==> src/rtl/cpu_pkg.sv <==
// Shared CPU datapath types: bus word width and Y operand buffer states.
package cpu_pkg;

    localparam int unsigned WORD_W = 16;

    typedef enum logic [1:0] {
        Y_EMPTY = 2'd0,
        Y_ONE   = 2'd1,
        Y_TWO   = 2'd2
    } y_state_t;

    // Occupancy of the Y buffer for a given state.
    function automatic logic [1:0] y_count(input y_state_t s);
        unique case (s)
            Y_ONE:   y_count = 2'd1;
            Y_TWO:   y_count = 2'd2;
            default: y_count = 2'd0;
        endcase
    endfunction

endpackage

==> src/rtl/y_operand_buffer.sv <==
// Two-deep operand buffer between the internal bus and the ALU's second input.
// Y1 is presented to the ALU, Y2 waits behind it. A push to a full buffer is
// dropped and latches the sticky overflow flag.
// Optional feature macro: Y_OPERAND_BYPASS_EN. When defined, a push into an
// empty buffer is forwarded to the ALU in the same cycle, and a simultaneous
// take consumes it without the word ever being stored.
module y_operand_buffer
    import cpu_pkg::*;
#(
    parameter int unsigned WIDTH = WORD_W
) (
    input  logic             clk,
    input  logic             reset,
    input  logic [WIDTH-1:0] from_bus,
    input  logic             Y_in,
    input  logic             ALU_take,
    output logic [WIDTH-1:0] to_ALU,
    output logic             operand_valid,
    output logic             full,
    output logic [1:0]       count,
    output logic             overflow
);

    y_state_t         state_q, state_d;
    logic [WIDTH-1:0] y1_q, y1_d;
    logic [WIDTH-1:0] y2_q, y2_d;
    logic             overflow_q, overflow_d;

    // State and slot registers; reset clears everything asynchronously.
    always_ff @(posedge clk or negedge reset) begin
        if (!reset) begin
            state_q    <= Y_EMPTY;
            y1_q       <= '0;
            y2_q       <= '0;
            overflow_q <= 1'b0;
        end else begin
            state_q    <= state_d;
            y1_q       <= y1_d;
            y2_q       <= y2_d;
            overflow_q <= overflow_d;
        end
    end

    // Next-state: push/pop decode per occupancy.
    always_comb begin
        state_d    = state_q;
        y1_d       = y1_q;
        y2_d       = y2_q;
        overflow_d = overflow_q;

        unique case (state_q)
            Y_EMPTY: begin
`ifdef Y_OPERAND_BYPASS_EN
                // With a same-cycle take the word goes straight through.
                if (Y_in && !ALU_take) begin
                    state_d = Y_ONE;
                    y1_d    = from_bus;
                end
`else
                // A take while empty is ignored; the push still lands.
                if (Y_in) begin
                    state_d = Y_ONE;
                    y1_d    = from_bus;
                end
`endif
            end
            Y_ONE: begin
                if (Y_in && ALU_take) begin
                    y1_d = from_bus;
                end else if (Y_in) begin
                    state_d = Y_TWO;
                    y2_d    = from_bus;
                end else if (ALU_take) begin
                    state_d = Y_EMPTY;
                end
            end
            Y_TWO: begin
                if (Y_in && ALU_take) begin
                    y1_d = y2_q;
                    y2_d = from_bus;
                end else if (Y_in) begin
                    overflow_d = 1'b1;
                end else if (ALU_take) begin
                    state_d = Y_ONE;
                    y1_d    = y2_q;
                end
            end
            default: begin
                state_d = Y_EMPTY;
            end
        endcase
    end

    // Outputs decoded from registered state (plus the optional bypass path).
    always_comb begin
        operand_valid = (state_q != Y_EMPTY);
        to_ALU        = (state_q != Y_EMPTY) ? y1_q : '0;
`ifdef Y_OPERAND_BYPASS_EN
        if (state_q == Y_EMPTY && Y_in) begin
            operand_valid = 1'b1;
            to_ALU        = from_bus;
        end
`endif
        full     = (state_q == Y_TWO);
        count    = y_count(state_q);
        overflow = overflow_q;
    end

endmodule

==> config.mk <==
export PLATFORM = asap7
export DESIGN_NAME = y_operand_buffer
export DESIGN_NICKNAME = d
export VERILOG_FILES = /design/src/rtl/cpu_pkg.sv /design/src/rtl/y_operand_buffer.sv
export SDC_FILE = /design/constraint.sdc
export NUM_CORES = 1
export LEC_CHECK = 0
export BUFFER_PORTS_ARGS = -buffer_cell BUFx2_ASAP7_75t_R
export CAP_MARGIN = 30
export CORE_MARGIN = 2
export CORE_UTILIZATION = 30
export CORNER = TC
export DETAILED_ROUTE_END_ITERATION = 10
export MAX_ROUTING_LAYER = M5
export PLACE_DENSITY = 0.59
export SKIP_CTS_REPAIR_TIMING = 1
export SLEW_MARGIN = 40
export SYNTH_ARGS = -nofsm -noshare
export SYNTH_HDL_FRONTEND = slang
export SYNTH_SLANG_ARGS = --single-unit
==> constraint.sdc <==
# times in ps, capacitances in fF
create_clock -name clk -period 275 [get_ports clk]
set_clock_uncertainty 10 [all_clocks]
set_input_delay 13.75 -clock clk [delete_from_list [all_inputs] [get_ports clk]]
set_output_delay 13.75 -clock clk [all_outputs]
set_load 0.5 [all_outputs]
==> asap7_excerpts/config.mk <==
# Some lines of asap7/config.mk
# A value set with ?= is a default, which the design's own settings replace.
export DONT_USE_CELLS          = *x1p*_ASAP7* *xp*_ASAP7*
export DONT_USE_CELLS          += SDF* ICG*
export MIN_ROUTING_LAYER       ?= M2
export MIN_CLK_ROUTING_LAYER   ?= M4
export MAX_ROUTING_LAYER       ?= M7
==> asap7_excerpts/tech.lef <==
# Some lines of asap7/lef/asap7_tech_1x_201209.lef
LAYER M1
  TYPE ROUTING ;
  DIRECTION VERTICAL ;
  PITCH 0.036 ;
  WIDTH 0.018 ;
END M1
LAYER M2
  TYPE ROUTING ;
  DIRECTION HORIZONTAL ;
  WIDTH 0.018 ;
  PITCH 0.045 0.036 ;
END M2
LAYER M3
  TYPE ROUTING ;
  DIRECTION VERTICAL ;
  PITCH 0.036 ;
  WIDTH 0.018 ;
END M3
LAYER M4
  TYPE ROUTING ;
  DIRECTION HORIZONTAL ;
  PITCH 0.048 ;
  WIDTH 0.024 ;
END M4
LAYER M5
  TYPE ROUTING ;
  DIRECTION VERTICAL ;
  PITCH 0.048 ;
  WIDTH 0.024 ;
END M5
LAYER M6
  TYPE ROUTING ;
  DIRECTION HORIZONTAL ;
  PITCH 0.064 ;
  WIDTH 0.032 ;
END M6
LAYER M7
  TYPE ROUTING ;
  DIRECTION VERTICAL ;
  PITCH 0.064 ;
  WIDTH 0.032 ;
  TYPE ROUTING ;
  DIRECTION VERTICAL ;
END M7
# Some lines of asap7/lef/asap7sc7p5t_28_R_1x_220121a.lef
SITE asap7sc7p5t
  CLASS CORE ;
  SIZE 0.054 BY 0.270 ;
END asap7sc7p5t
==> asap7_excerpts/setRC.tcl <==
# Some lines of asap7/setRC.tcl
# kohm/um and fF/um, for estimates until the routed wires are extracted.
set_layer_rc -layer M2 -resistance 4.62311E-02 -capacitance 1.84542E-01
set_layer_rc -layer M3 -resistance 3.63251E-02 -capacitance 1.53955E-01
set_layer_rc -layer M4 -resistance 2.03083E-02 -capacitance 1.89434E-01
set_layer_rc -layer M5 -resistance 1.93005E-02 -capacitance 1.71593E-01
set_layer_rc -layer M6 -resistance 1.18619E-02 -capacitance 1.76146E-01
set_layer_rc -layer M7 -resistance 1.25311E-02 -capacitance 1.47030E-01
set_wire_rc -signal -resistance 3.23151E-02 -capacitance 1.73323E-01
set_wire_rc -clock -resistance 5.13971E-02 -capacitance 1.44549E-01
==> asap7_excerpts/cells.lib <==
/* An excerpt, not the whole library; the values are those that the flow read. It holds, for a
   selection of cell families, the type with the most instances after synthesis (run 1). Some cells
   of the worst setup path after layout (run 1) are included. Some of that path's arcs have their
   delay table, with only the index points near the path's slews and loads. Where several tables fit
   an arc's edges, the slowest sets its delay; tables that set no delay on this path are left out.
   The other tables are samples, cut to their first index points. All files have the units and
   conditions of the first. Other cells, attributes and tables are omitted. */
/* asap7/lib/NLDM/asap7sc7p5t_AO_RVT_TT_nldm_211120.lib.gz */
library (asap7sc7p5t_AO_RVT_TT_nldm_211120) {
  delay_model : table_lookup;
  capacitive_load_unit (1,ff);
  leakage_power_unit : "1pW";
  time_unit : "1ps";
  voltage_unit : "1V";
  nom_temperature : 25;
  nom_voltage : 0.7;
  operating_conditions (PVT_0P7V_25C) {
    process : 1;
    temperature : 25;
    voltage : 0.7;
  }
  cell (AO21x1_ASAP7_75t_R) {
    area : 0.08748;
    leakage_power () {
      value : 121.333;
    }
    pin (Y) {
      direction : output;
      function : "(A1 * A2) + (B)";
    }
    pin (A1) {
      direction : input;
      capacitance : 0.556025;
      rise_capacitance : 0.556025;
      fall_capacitance : 0.547479;
    }
    pin (A2) {
      direction : input;
      capacitance : 0.57002;
      rise_capacitance : 0.57002;
      fall_capacitance : 0.56961;
    }
    pin (B) {
      direction : input;
      capacitance : 0.570737;
      rise_capacitance : 0.56451;
      fall_capacitance : 0.570737;
    }
  }
}
/* asap7/lib/NLDM/asap7sc7p5t_INVBUF_RVT_TT_nldm_220122.lib.gz */
library (asap7sc7p5t_INVBUF_RVT_TT_nldm_211120) {
  lu_table_template (delay_template_7x7_x1) {
    variable_1 : input_net_transition;
    variable_2 : total_output_net_capacitance;
  }
  cell (BUFx4f_ASAP7_75t_R) {
    area : 0.11664;
    pin (Y) {
      direction : output;
      function : "A";
      timing () {
        related_pin : "A";
        timing_sense : positive_unate;
        timing_type : combinational;
        cell_rise (delay_template_7x7_x1) {
          index_1 ("20, 40");
          index_2 ("11.52, 23.04");
          values ( \
            "30.7449, 42.3014", \
            "36.0322, 47.7255" \
          );
        }
      }
    }
    pin (A) {
      direction : input;
      capacitance : 1.00419;
      rise_capacitance : 1.00419;
      fall_capacitance : 1.00375;
    }
  }
  cell (INVx1_ASAP7_75t_R) {
    area : 0.04374;
    leakage_power () {
      value : 51.1588;
    }
    pin (Y) {
      direction : output;
      function : "!A";
    }
    pin (A) {
      direction : input;
      capacitance : 0.619928;
      rise_capacitance : 0.619928;
      fall_capacitance : 0.619647;
    }
  }
  cell (INVx5_ASAP7_75t_R) {
    area : 0.10206;
    pin (Y) {
      direction : output;
      function : "!A";
      timing () {
        related_pin : "A";
        timing_sense : negative_unate;
        timing_type : combinational;
        cell_rise (delay_template_7x7_x1) {
          index_1 ("10, 20");
          index_2 ("2.88, 5.76");
          values ( \
            "7.86283, 10.3003", \
            "10.396, 13.6322" \
          );
        }
      }
    }
    pin (A) {
      direction : input;
      capacitance : 2.90749;
      rise_capacitance : 2.90695;
      fall_capacitance : 2.90749;
    }
  }
}
/* asap7/lib/NLDM/asap7sc7p5t_OA_RVT_TT_nldm_211120.lib.gz */
library (asap7sc7p5t_OA_RVT_TT_nldm_211120) {
  lu_table_template (delay_template_7x7_x1) {
    variable_1 : input_net_transition;
    variable_2 : total_output_net_capacitance;
  }
  cell (OA21x2_ASAP7_75t_R) {
    area : 0.10206;
    leakage_power () {
      value : 177.822;
    }
    pin (Y) {
      direction : output;
      function : "(A1 * B) + (A2 * B)";
      timing () {
        related_pin : "B";
        timing_sense : positive_unate;
        timing_type : combinational;
        when : "(A1 * !A2)";
        cell_rise (delay_template_7x7_x1) {
          index_1 ("10, 20");
          index_2 ("1.44, 2.88, 5.76");
          values ( \
            "22.9436, 26.6196, 33.0126", \
            "25.2324, 28.9025, 35.2839" \
          );
        }
      }
    }
    pin (A1) {
      direction : input;
      capacitance : 0.554684;
      rise_capacitance : 0.547145;
      fall_capacitance : 0.554684;
    }
    pin (A2) {
      direction : input;
      capacitance : 0.584891;
      rise_capacitance : 0.583924;
      fall_capacitance : 0.584891;
    }
    pin (B) {
      direction : input;
      capacitance : 0.572654;
      rise_capacitance : 0.572654;
      fall_capacitance : 0.565111;
    }
  }
}
/* asap7/lib/NLDM/asap7sc7p5t_SEQ_RVT_TT_nldm_220123.lib */
library (asap7sc7p5t_SEQ_RVT_TT_nldm_220123) {
  lu_table_template (delay_template_7x7) {
    variable_1 : input_net_transition;
    variable_2 : total_output_net_capacitance;
  }
  power_lut_template (passive_power_template_7x1) {
    variable_1 : input_transition_time;
  }
  cell (DFFASRHQNx1_ASAP7_75t_R) {
    area : 0.37908;
    leakage_power () {
      value : 288.555;
    }
    pin (QN) {
      direction : output;
      function : "IQN";
      timing () {
        related_pin : "CLK";
        timing_sense : non_unate;
        timing_type : rising_edge;
        cell_fall (delay_template_7x7) {
          index_1 ("20, 40");
          index_2 ("2.88, 5.76");
          values ( \
            "72.3062, 85.7377", \
            "77.9739, 91.4094" \
          );
        }
      }
    }
    pin (CLK) {
      direction : input;
      capacitance : 0.462899;
      rise_capacitance : 0.462899;
      fall_capacitance : 0.461096;
      internal_power () {
        when : "(!D * !RESETN * !SETN * !QN)";
        rise_power (passive_power_template_7x1) {
          index_1 ("5, 10, 20");
          values ( \
            "0.267014, 0.264108, 0.259228" \
          );
        }
      }
    }
    pin (D) {
      direction : input;
      capacitance : 0.561679;
      rise_capacitance : 0.561679;
      fall_capacitance : 0.558755;
    }
    pin (RESETN) {
      direction : input;
      capacitance : 0.73979;
      rise_capacitance : 0.73979;
      fall_capacitance : 0.737324;
    }
    pin (SETN) {
      direction : input;
      capacitance : 1.07945;
      rise_capacitance : 1.07724;
      fall_capacitance : 1.07945;
    }
    ff (IQN,IQNN) {
      clear : "!SETN";
      clocked_on : "CLK";
      next_state : "!D";
      preset : "!RESETN";
    }
  }
}
/* asap7/lib/NLDM/asap7sc7p5t_SIMPLE_RVT_TT_nldm_211120.lib.gz */
library (asap7sc7p5t_SIMPLE_RVT_TT_nldm_211120) {
  lu_table_template (delay_template_7x7_x1) {
    variable_1 : input_net_transition;
    variable_2 : total_output_net_capacitance;
  }
  cell (NOR2x1_ASAP7_75t_R) {
    area : 0.08748;
    leakage_power () {
      value : 82.0628;
    }
    pin (Y) {
      direction : output;
      function : "(!A * !B)";
    }
    pin (A) {
      direction : input;
      capacitance : 1.00136;
      rise_capacitance : 0.963743;
      fall_capacitance : 1.00136;
    }
    pin (B) {
      direction : input;
      capacitance : 1.01718;
      rise_capacitance : 1.01718;
      fall_capacitance : 1.01471;
    }
  }
  cell (OR3x1_ASAP7_75t_R) {
    area : 0.08748;
    pin (Y) {
      direction : output;
      function : "(A) + (B) + (C)";
      timing () {
        related_pin : "B";
        timing_sense : positive_unate;
        timing_type : combinational;
        cell_rise (delay_template_7x7_x1) {
          index_1 ("10, 20, 40");
          index_2 ("1.44, 2.88");
          values ( \
            "18.6326, 24.4727", \
            "21.6863, 27.5411", \
            "25.8686, 31.7771" \
          );
        }
      }
    }
    pin (A) {
      direction : input;
      capacitance : 0.591509;
      rise_capacitance : 0.591509;
      fall_capacitance : 0.589412;
    }
    pin (B) {
      direction : input;
      capacitance : 0.553062;
      rise_capacitance : 0.541743;
      fall_capacitance : 0.553062;
    }
    pin (C) {
      direction : input;
      capacitance : 0.553348;
      rise_capacitance : 0.540973;
      fall_capacitance : 0.553348;
    }
  }
}
# Use of the excerpt's cells after synthesis (run 1)
[synth_cells_by_type]
columns = ["cell", "n", "total_area_um2"]
rows = [
  ["INVx1", 36, 1.575],
  ["DFFASRHQNx1", 35, 13.268],
  ["AO21x1", 34, 2.974],
  ["OA21x2", 17, 1.735],
  ["NOR2x1", 17, 1.487],
  ["OR3x1", 2, 0.175],
  ["INVx5", 1, 0.102],
  ["other types (15)", 81, 9.987],
  ["total", 223, 31.303],
]

# Worst setup path after layout (run 1), arc by arc
# With extracted wires. A load is pins plus wire; the timer also models wire resistance, so a delay can differ from the table's value at that load.
[layout_path_start]
path_kind = "reg2reg"
launch_clock_arrival_ps = 53.8
[layout_arcs]
columns = ["cell", "arc", "edges", "wire_delay_in_ps", "in_slew_ps", "output_load_fF", "arc_delay_ps"]
rows = [
  ["DFFASRHQNx1", "CLK -> QN", "rise -> fall", 0.0, 36.4, 4.72, 85.4],
  ["BUFx6f", "A -> Y", "fall -> fall", 0.4, 52.8, 4.51, 31.1],
  ["INVx5", "A -> Y", "fall -> rise", 0.4, 11.8, 4.17, 9.2],
  ["OR3x1", "B -> Y", "rise -> rise", 0.4, 11.3, 2.37, 22.7],
  ["BUFx4f", "A -> Y", "rise -> rise", 0.2, 24.7, 16.32, 36.1],
  ["AO211x2", "A2 -> Y", "rise -> rise", 1.4, 42.2, 0.62, 32.8],
  ["OA21x2", "B -> Y", "rise -> rise", 0.0, 11.3, 0.98, 22.0],
]
[layout_path_end]
t_arrival_ps = 296.2
t_required_ps = 302.0
slack_ps = 5.8

==> metrics.md, run 1 <==
| Metric | Value |
|---|---|
| Status | `complete, no violations` |
| Die W | `14.2 µm` |
| Final worst-path cycle share | `97.9%` |
| Cell Rows | `37` |
| Number of diodes | `0` |
| Area Overhead vs Synth | `33.8%` |
| Total Power | `0.000737 W` |
| Die Area | `between 200 and 250 µm²` |
| Synth unique cells | `22` |
| Fin area | `around 42 µm²` |
| Net count, final | `between 300 and 400` |
| Root Buffer | `BUFx2` |
| Comb pwr share | `about 46%` |
| Area fraction in and, or, nand and nor cells after synthesis | `between 10% and 20%` |
| Rel. slew slack | `about half` |
| Area post-placement | `about 37 µm²` |
| H-tree lvl count | `2` |
| Fillers | `539` |
| Post-Route WL | `731 µm` |
| Initial core utilization | `a little under a third` |
| Seq/Total Area, Yosys | `a little over two fifths` |
| Syn avg cell area | `between 0.1 and 0.15 µm²` |
| Main combinational cell family by area after synthesis | `compound AO/OA/AOI/OAI gates` |
| Total Routing Usage GR | `5.46%` |
| Antenna-violating nets left | `0` |
| Reg clk slew, reported paths | `approximately 36 ps` |
| Hold crit path type | `input port to register` |
| Vias | `2392` |
| Initial drt markers | `70` |
| P_int | `0.000495 W` |
| Pre-Repair DR Iteration Count | `3` |
| Clk sinks | `35` |
| Post-synthesis adder-cell area fraction | `0%` |
| Num CTS Buffers | `5` |
| Max_cap viols | `0` |
| Area share of the leading cell type in the synthesized netlist | `between 40% and 50%` |
| Hold WS | `1.03 ps` |
| CORE AREA | `between 100 and 150 µm²` |
| Register bit count reported by yosys | `35` |
| Crit-path max FO | `16` |
| Clock power share | `roughly 16%` |
| Share of layout cells above drive strength 1 | `between 40% and 50%` |
| Least-Margin Pin Slew | `about 150 ps` |
| Multi-input logic area | `around 15 µm²` |
| Placed insts | `~360` |
| DR DRC count | `0` |
| Post-synth top area cell | `DFFASRHQNx1` |
| RSZ-0062 raised after global routing | `true` |
| Vias in the first global route | `roughly 2000` |
| Xor and xnor area share after synthesis | `0%` |
| Worst setup path class | `register to register` |
| Critical path data arrival time | `approximately 300 ps` |
| CTS tree | `done` |
| Synth Warn # | `1` |
| Final hold violation count | `0` |
| Startpoint Class | `register` |
| Max Slew Vio Count | `0` |
| Synth area leaders | `DFFASRHQNx1 (42%), AO211x2 (12%), AO21x1 (9.5%)` |
| GPL Wtd Cong | `approximately 0.58` |
| IO buf count | `40` |
| Final Critical Period | `between 200 and 300 ps` |
| Wl on M2 | `just over 300 µm` |
| # IOs | `just over 40` |
| Post-synthesis compound-gate area fraction | `about a third` |
| Sw power | `0.000242 W` |
| Power per cell area | `17600 mW/mm²` |
| Synthesized area | `between 30 and 40 µm²` |
| Detail Placement HPWL | `517 µm` |
| M3 WL | `roughly 340 µm` |
| Worst IR drop on VDD | `about 4500 µV` |
| Grt ovf | `0` |
| Global-route wire length before repair | `1070 µm` |
| Sw frac | `between 30% and 40%` |
| Sequential Area | `13.3 µm²` |
| Share of power burned in registers | `38.6%` |
| Kind of end point of the critical path | `register` |
| Max clock buf depth | `2` |
| Mapped Cells | `223` |
| Req. time, crit path | `~300 ps` |
| Worst-Skew Late Latency | `54 ps` |
| Die extent in y | `14.2 µm` |
| Pin count of the biggest net entering global routing | `36` |
| Routed wl M4 | `about 50 µm` |
| Post-Layout Cell Count | `416` |
| Finished Core Util | `between 40% and 50%` |
| Avg WL per Cell | `approximately 1.8 µm` |
| Via density | `approximately 5.8` |
| Leak | `between 20 and 30 nW` |
| Final Setup Violations | `0` |
| Fmax | `3720 MHz` |
-- sequential cells by signal, indices dropped and copies added, names as in the netlist --
signal	flops
y2_q	16
overflow	1
y1_q	16
state_q	2
-- power groups by stage --
| stage | Combinational (W) | Clock, W | Sequential, W |
|---|---|---|---|
| floorplan | 0.000247 | 0 | 0.000285 |
| global placement | 0.000307 | 0 | 0.000290 |
| detailed placement | 0.000308 | 0 | 0.000291 |
| CTS | 0.000309 | 0.000118 | 0.000285 |
| global route | 0.000356 | 0.000122 | 0.000288 |
| finish | 0.000335 | 0.000117 | 0.000284 |
-- cell usage in the layout (no fill, tap or decap), types with 3 or more instances in the layout --
master and count:
NAND2x1 3, DFFASRHQNx1 35, OA211x2 16, AO211x2 16
BUFx2 84, NOR2x1 17, AND2x2 3, BUFx10 3
BUFx6f 4, AO21x1 34, TIEHIx1 35, BUFx3 9
OA21x2 17, AND3x1 16, INVx1 35
-- worst max-delay path, stage by stage, from the launching register on --
cell and delay [ps]:
DFFASRHQNx1 85, BUFx6f 31, INVx5 9, OR3x1 23
BUFx4f 36, AO211x2 33, OA21x2 22
-- layout make-up --
cell class / instances / area share [%]
multi-input cells: 131 / 35.2
flip-flops and latches: 35 / 31.7
repair buffers: 94 / 17.6
well taps: 74 / 5.15
inverters: 39 / 4.35
tie cells: 35 / 3.66
clock buffers: 8 / 2.33
-- metal layers --
metal	vias up	share of wire, %	track usage [%]
M1	953	-	-
M2	1303	41	9.47
M3	109	47	7.57
M4	27	6.8	1.69
M5	0	4.8	1.91
M6	0	0	-
M7	-	0	-
-- cells in the mapped netlist --
cell type / number
AOI21x1: 1
OR3x1: 2
AO211x2: 16
INVx1: 36
BUFx3: 5
NAND2x1: 3
BUFx6f: 3
AO22x1: 1
AND3x1: 16
INVx5: 1
OA21x2: 17
OR2x2: 1
AO21x1: 34
INVx2: 2
BUFx2: 9
TIEHIx1: 1
DFFASRHQNx1: 35
AND2x2: 4
AO32x1: 1
OA211x2: 16
NOR2x1: 17
OAI21x1: 2
-- path summary, 6_finish.rpt --
check	from	endpoint	slack [ps]	depth (start not counted)
worst max-delay path	state_q[1]	y2_q[6]	6	6
worst max register to register	state_q[1]	y2_q[6]	6	6
max in group asynchronous	reset	y1_q[9]	217	3
worst min-delay path	from_bus[4]	y1_q[4]	1	4
worst min register to register	overflow	overflow	57	2
min in group asynchronous	reset	y2_q[13]	4	3
-- logic make-up after synthesis --
group                  count (synthesis)
AOI/OAI and AO/OA                     88
buffers and inverters                 56
other                                  1
DFF                                   35
and+or+nand+nor                       43
-- metrics by stage --
stage	worst slack, ps	setup TNS [ps]
2_1_floorplan	19.0	0
3_3_place_gp	0.488	0
3_5_place_dp	-7.42	-105
4_1_cts	-35.4	-928
5_1_grt	-1.83	-4.25
6_report	5.83	0
Note: power is estimated with default switching activity, not from simulation.
==> run 2: changes to the inputs <==
--- a/config.mk
+++ b/config.mk
@@ -13,2 +13,3 @@
 export DETAILED_ROUTE_END_ITERATION = 10
+export HOLD_SLACK_MARGIN = 10.0
 export MAX_ROUTING_LAYER = M5
==> constraint.sdc (replaced) <==
# times in ps, capacitances in fF
create_clock -name clk -period 275 [get_ports clk]
set_clock_uncertainty 10 [all_clocks]
set_input_delay 27.5 -clock clk [delete_from_list [all_inputs] [get_ports clk]]
set_output_delay 27.5 -clock clk [all_outputs]
set_load 0.5 [all_outputs]
==> run 2 against run 1 <==
  * Die area unchanged
  * Clock power is 21% lower
  * Critical path type unchanged
  * Largest power group unchanged
  * Flip-flop and latch count unchanged
  * Utilization down 0.23 points
  * Count of clock-buffer cells in the layout down 2
  * Non-clock buffer count stayed put
  * Global-route usage up 0.067 points
==> metrics.md, run 2 (synthesized netlist as in run 1, its figures left out) <==
| Metric | Value |
|---|---|
| Setup ws final | `5.75 ps (was 5.83 ps)` |
| Rel. slew slack | `50.8% (was 51.7%)` |
| TNS Setup | `0 ps (unchanged)` |
| Final worst-path cycle share | `97.9% (about the same)` |
| Pin count of the biggest net entering global routing | `36 (unchanged)` |
| IO buf count | `40 (unchanged)` |
| DR DRC count | `0 (unchanged)` |
| CORE AREA | `101 µm² (unchanged)` |
| Reg clk slew, reported paths | `37 ps (was 36 ps)` |
| Worst-Skew Late Latency | `53 ps (was 54 ps)` |
| Share of layout cells above drive strength 1 | `47.1% (was 46.8%)` |
| Vias in the first global route | `2100 (was 2020)` |
| Die extent in y | `14.2 µm (unchanged)` |
| Number of diodes | `0 (unchanged)` |
| Hold WS | `14.1 ps (was 1.03 ps)` |
| Post-Route WL | `715 µm (was 731 µm)` |
| Cell Rows | `37 (unchanged)` |
| Via density | `5.74 (was 5.75)` |
| Hold crit path type | `input port to register (unchanged)` |
| R2R Setup Slk | `6 ps (about the same)` |
| Worst IR drop on VDD | `4720 µV (was 4530 µV)` |
| GPL Wtd Cong | `0.572 (was 0.585)` |
| Antenna-violating nets left | `0 (unchanged)` |
| Sequential Area | `13.3 µm² (unchanged)` |
| Critical path data arrival time | `298 ps (was 296 ps)` |
| Net count, final | `361 (unchanged)` |
| Top Registers | `y1_q: 16 flops, y2_q: 16 flops, state_q: 2 flops (unchanged)` |
| Power per cell area | `17100 mW/mm² (was 17600 mW/mm²)` |
| Most frequent cells in the layout | `BUFx2 (83), INVx1 (35), DFFASRHQNx1 (35), TIEHIx1 (35), AO21x1 (34) (was BUFx2 (84), INVx1 (35), DFFASRHQNx1 (35), TIEHIx1 (35), AO21x1 (34))` |
| Max Slew Vio Count | `0 (unchanged)` |
| Fillers | `529 (was 539)` |
| Area post-placement | `37.2 µm² (was 37.0 µm²)` |
| Crit-path max FO | `16 (unchanged)` |
| Avg WL per Cell | `1.72 µm (was 1.76 µm)` |
| Least-Margin Pin Slew | `157 ps (was 155 ps)` |
| Fin area | `41.6 µm² (was 41.9 µm²)` |
| RSZ-0062 raised after global routing | `true (unchanged)` |
| Total Routing Usage GR | `5.52% (was 5.46%)` |
| Status | `complete, no violations (unchanged)` |
| Total Power | `0.000713 W (was 0.000737 W)` |
| Initial drt markers | `68 (was 70)` |
| M3 WL | `329 µm (was 344 µm)` |
| Initial core utilization | `30.9% (unchanged)` |
| CTS tree | `done (unchanged)` |
| Vias | `2387 (was 2392)` |
| Max_cap viols | `0 (unchanged)` |
| Pre-Repair DR Iteration Count | `4 (was 3)` |
| Die Area | `202 µm² (unchanged)` |
| Global-route wire length before repair | `1070 µm (about the same)` |
| Final Critical Period | `269 ps (about the same)` |
| Worst setup path class | `register to register (unchanged)` |
| Wl on M2 | `295 µm (was 302 µm)` |
| DP Worst Slack | `-7.10 ps (was -7.42 ps)` |
| H-tree lvl count | `2 (unchanged)` |
| Num CTS Buffers | `5 (unchanged)` |
| Routed wl M4 | `52 µm (was 50 µm)` |
| Detail Placement HPWL | `508 µm (was 517 µm)` |
| Final hold violation count | `0 (unchanged)` |
| Die W | `14.2 µm (unchanged)` |
| Startpoint Class | `register (unchanged)` |
| Most common cell after layout, fill and taps aside | `BUFx2 (unchanged)` |
| Final Setup Violations | `0 (unchanged)` |
| Leak | `28.9 nW (was 29.6 nW)` |
| Clk sinks | `35 (unchanged)` |
| Grt ovf | `0 (unchanged)` |
| Max clock buf depth | `2 (unchanged)` |
| Kind of end point of the critical path | `register (unchanged)` |
| Area Overhead vs Synth | `33.0% (was 33.8%)` |
| Multi-input logic area | `14.8 µm² (about the same)` |
| Root Buffer | `BUFx2 (unchanged)` |
| Fmax | `3710 MHz (was 3720 MHz)` |
| # IOs | `41 (unchanged)` |
| Req. time, crit path | `304 ps (was 302 ps)` |
run 2: changes by cell type in the layout (fill, tap and decap cells not counted), sizes merged:
cell	previous run	this run
BUF	102	100
INV	39	41
run 2: cell type report:
class | instances | area share (%)
Clock buffer | 6 | 1.37
Clock inverter | 2 | 0.420
Inverter | 39 | 4.34
Multi-Input combinational cell | 131 | 35.6
Sequential cell | 35 | 31.9
Tap cell | 74 | 5.18
Tie cell | 35 | 3.68
Timing Repair Buffer | 94 | 17.6
run 2: per-layer routing:
layer	track usage [%]	up-vias	part of all wire (%)
M1	-	953	-
M2	9.86	1284	41
M3	7.39	123	46
M4	1.57	27	7.3
M5	2.13	0	5.2
M6	-	0	0
M7	-	-	0
run 2: final timing paths:
path | startpoint | to | depth (start not counted)
max | state_q[0] | y2_q[8] | 6
min reg2reg | overflow | overflow | 2
max in group asynchronous | reset | y1_q[10] | 3
max reg2reg | state_q[0] | y2_q[8] | 6
min | from_bus[4] | y1_q[4] | 4
min in group asynchronous | reset | overflow | 3
run 2: metrics by stage:
step	std cells	utilization (%)
after floorplan	257	-
after global placement	363	36.7
after detailed placement	363	36.7
after CTS	371	37.4
after global routing	416	41.1
final	416	41.1
run 2: worst max-delay path, cell delays in order, from the launching register on:
cell         delay (ps)
DFFASRHQNx1          79
BUFx6f               27
INVx2                 9
OR3x1                21
BUFx3                42
AO211x2              40
OA21x2               22
run 2: where the power goes:
group / internal, W / leakage (nW) / switching [W] / total, W
Clock: 0.0000375 / 0.853 / 0.0000549 / 0.0000925
Sequential: 0.000249 / 6.31 / 0.0000336 / 0.000283
Combinational: 0.000184 / 21.7 / 0.000155 / 0.000338
Total: 0.000470 / 28.9 / 0.000243 / 0.000713
==> run 3: changes to the inputs <==
Settings changed: CORE_ASPECT_RATIO set to 0.9, MAX_ROUTING_LAYER M5 to not set, REMOVE_ABC_BUFFERS set to 1.
==> run 3 against run 2 <==
  * Worst hold slack lost 2.4 ps
  * Register-to-register slack improved by 2 ps
  * Critical path type unchanged
  * First-iteration DRC count fell by 51%
  * Via count unchanged
  * Critical endpoint is now y2_q[11]
==> metrics.md, run 3 (synthesized netlist as in run 1, its figures left out) <==
| Metric | Value |
|---|---|
| Avg WL per Cell | `1.79 µm (was 1.72 µm)` |
| Share of layout cells above drive strength 1 | `45.5% (was 47.1%)` |
| Die extent in y | `13.7 µm (was 14.2 µm)` |
| Leak | `29.2 nW (was 28.9 nW)` |
| Global-route wire length before repair | `1080 µm (was 1070 µm)` |
| Critical-path cell list | `BUFx6f, INVx5, OR3x1, BUFx4f, AO211x2, OA21x2 (was BUFx6f, INVx2, OR3x1, BUFx3, AO211x2, OA21x2)` |
| Final Setup Violations | `0 (unchanged)` |
| Most common cell after layout, fill and taps aside | `BUFx2 (unchanged)` |
| Sw power | `0.000245 W (was 0.000243 W)` |
| Routed wl M4 | `67 µm (was 52 µm)` |
| Worst setup path class | `register to register (unchanged)` |
| CTS tree | `done (unchanged)` |
| Power per cell area | `17700 mW/mm² (was 17100 mW/mm²)` |
| Comb pwr share | `46.1% (was 47.4%)` |
| Startpoint Class | `register (unchanged)` |
| CORE AREA | `101 µm² (about the same)` |
| Rel. slew slack | `61.9% (was 50.8%)` |
| Reg clk slew, reported paths | `23 ps (was 37 ps)` |
| Total Power | `0.000729 W (was 0.000713 W)` |
| Pin count of the biggest net entering global routing | `36 (unchanged)` |
| Most frequent cells in the layout | `BUFx2 (63), INVx1 (35), DFFASRHQNx1 (35), TIEHIx1 (35), AO21x1 (34) (was BUFx2 (83), INVx1 (35), DFFASRHQNx1 (35), TIEHIx1 (35), AO21x1 (34))` |
| Area Overhead vs Synth | `31.2% (was 33.0%)` |
| Initial drt markers | `33 (was 68)` |
| # IOs | `41 (unchanged)` |
| Clock power share | `14.8% (was 13.0%)` |
| P_int | `0.000484 W (was 0.000470 W)` |
| Critical path data arrival time | `297 ps (was 298 ps)` |
| Max Slew Vio Count | `0 (unchanged)` |
| Worst path slowest cell | `DFFASRHQNx1 (unchanged)` |
| DR DRC count | `0 (unchanged)` |
| Area post-placement | `37.8 µm² (was 37.2 µm²)` |
| Detail Placement HPWL | `527 µm (was 508 µm)` |
| Max_cap viols | `0 (unchanged)` |
| Final Critical Period | `267 ps (was 269 ps)` |
| Worst IR drop on VDD | `5200 µV (was 4720 µV)` |
| Worst-Skew Late Latency | `56 ps (was 53 ps)` |
| Fmax | `3740 MHz (was 3710 MHz)` |
| GPL Wtd Cong | `0.556 (was 0.572)` |
| Crit-path max FO | `18 (was 16)` |
| Fin area | `41.1 µm² (was 41.6 µm²)` |
| Kind of end point of the critical path | `register (unchanged)` |
| DP Worst Slack | `24.7 ps (was -7.10 ps)` |
| RSZ-0062 raised after global routing | `true (unchanged)` |
| Post-Route WL | `719 µm (was 715 µm)` |
| Pre-Repair DR Iteration Count | `3 (was 4)` |
| Die W | `14.8 µm (was 14.2 µm)` |
| Vias | `2387 (unchanged)` |
| Antenna-violating nets left | `0 (unchanged)` |
| Least-Margin Pin Slew | `122 ps (was 157 ps)` |
| Grt ovf | `0 (unchanged)` |
| Top Registers | `y1_q: 16 flops, y2_q: 16 flops, state_q: 2 flops (unchanged)` |
| IO buf count | `40 (unchanged)` |
| Status | `complete, no violations (unchanged)` |
| Num CTS Buffers | `5 (unchanged)` |
| Total Routing Usage GR | `4.17% (was 5.52%)` |
| M3 WL | `340 µm (was 329 µm)` |
| Die Area | `202 µm² (about the same)` |
| Number of diodes | `0 (unchanged)` |
| TNS Setup | `0 ps (unchanged)` |
| Sw frac | `33.6% (was 34.1%)` |
| Final worst-path cycle share | `97.3% (was 97.9%)` |
| Root Buffer | `BUFx4 (was BUFx2)` |
| Wl on M2 | `282 µm (was 295 µm)` |
| Clk sinks | `35 (unchanged)` |
| Net count, final | `351 (was 361)` |
| Cell Rows | `35 (was 37)` |
| Max clock buf depth | `2 (unchanged)` |
| Hold crit path type | `input port to register (unchanged)` |
| Setup ws final | `7.50 ps (was 5.75 ps)` |
| Share of power burned in registers | `39.2% (was 39.6%)` |
| Via density | `5.94 (was 5.74)` |
| Vias in the first global route | `2084 (was 2100)` |
| Req. time, crit path | `305 ps (was 304 ps)` |
| Slowest Stage Delay on Critical Path | `77 ps (was 79 ps)` |
| H-tree lvl count | `2 (unchanged)` |
| Final hold violation count | `0 (unchanged)` |
| R2R Setup Slk | `8 ps (was 6 ps)` |
| Initial core utilization | `31.0% (was 30.9%)` |
| Fillers | `525 (was 529)` |
==> run 3: cell count changes in the layout (fill, tap and decap cells not counted), sizes merged <==
cell / change
BUF: -10
==> run 3: worst paths after layout <==
| kind | from | end | cells past startpoint |
|---|---|---|---|
| min in group asynchronous | reset | y2_q[3] | 5 |
| hold reg to reg | overflow | overflow | 2 |
| setup / recovery | state_q[1] | y2_q[11] | 6 |
| max in group asynchronous | reset | y1_q[11] | 5 |
| setup reg to reg | state_q[1] | y2_q[11] | 6 |
| hold / removal | from_bus[15] | y2_q[15] | 4 |
==> run 3: power groups by stage <==
stage | Clock (W) | Sequential [W] | Combinational [W]
after detailed placement | 0 | 0.000290 | 0.000322
after global routing | 0.000113 | 0.000290 | 0.000357
after global placement | 0 | 0.000290 | 0.000321
final | 0.000108 | 0.000285 | 0.000336
after floorplan | 0 | 0.000293 | 0.000222
after CTS | 0.000109 | 0.000286 | 0.000324
==> run 3: layout make-up <==
| cell class | count | area (µm²) | share of cell area (%) |
|---|---|---|---|
| tap | 70 | 2.04 | 4.97 |
| sequential | 35 | 13.3 | 32.3 |
| clock buffer | 6 | 0.714 | 1.74 |
| inverter | 39 | 1.81 | 4.40 |
| multi-input combinational | 131 | 14.9 | 36.3 |
| clock inverter | 2 | 0.175 | 0.426 |
| tie | 35 | 1.53 | 3.73 |
| timing repair buffer | 84 | 6.63 | 16.2 |
==> run 3: layer usage <==
metal / global-route usage [%] / vias up / part of all wire (%)
M1: - / 933 / -
M2: 9.60 / 1306 / 39
M3: 7.71 / 123 / 47
M4: 1.82 / 25 / 9.3
M5: 1.34 / 0 / 4.0
M6: 0 / 0 / 0
M7: 0 / - / 0
==> run 3: worst max-delay path, delay by kind of cell (launching register included) <==
kind,cells,cell delay [ps]
and+or+nand+nor,1,32
AOI/OAI and AO/OA,2,51
buffers and inverters,3,79
DFF,1,77
==> run 3: metrics by stage <==
stage	cells	hold slack [ps]	util [%]
2_1_floorplan	240	-3.66	-
3_3_place_gp	366	51.8	37.4
3_5_place_dp	366	52.3	37.4
4_1_cts	374	-10.4	38.3
5_1_grt	402	10.8	40.6
6_report	402	11.6	40.6
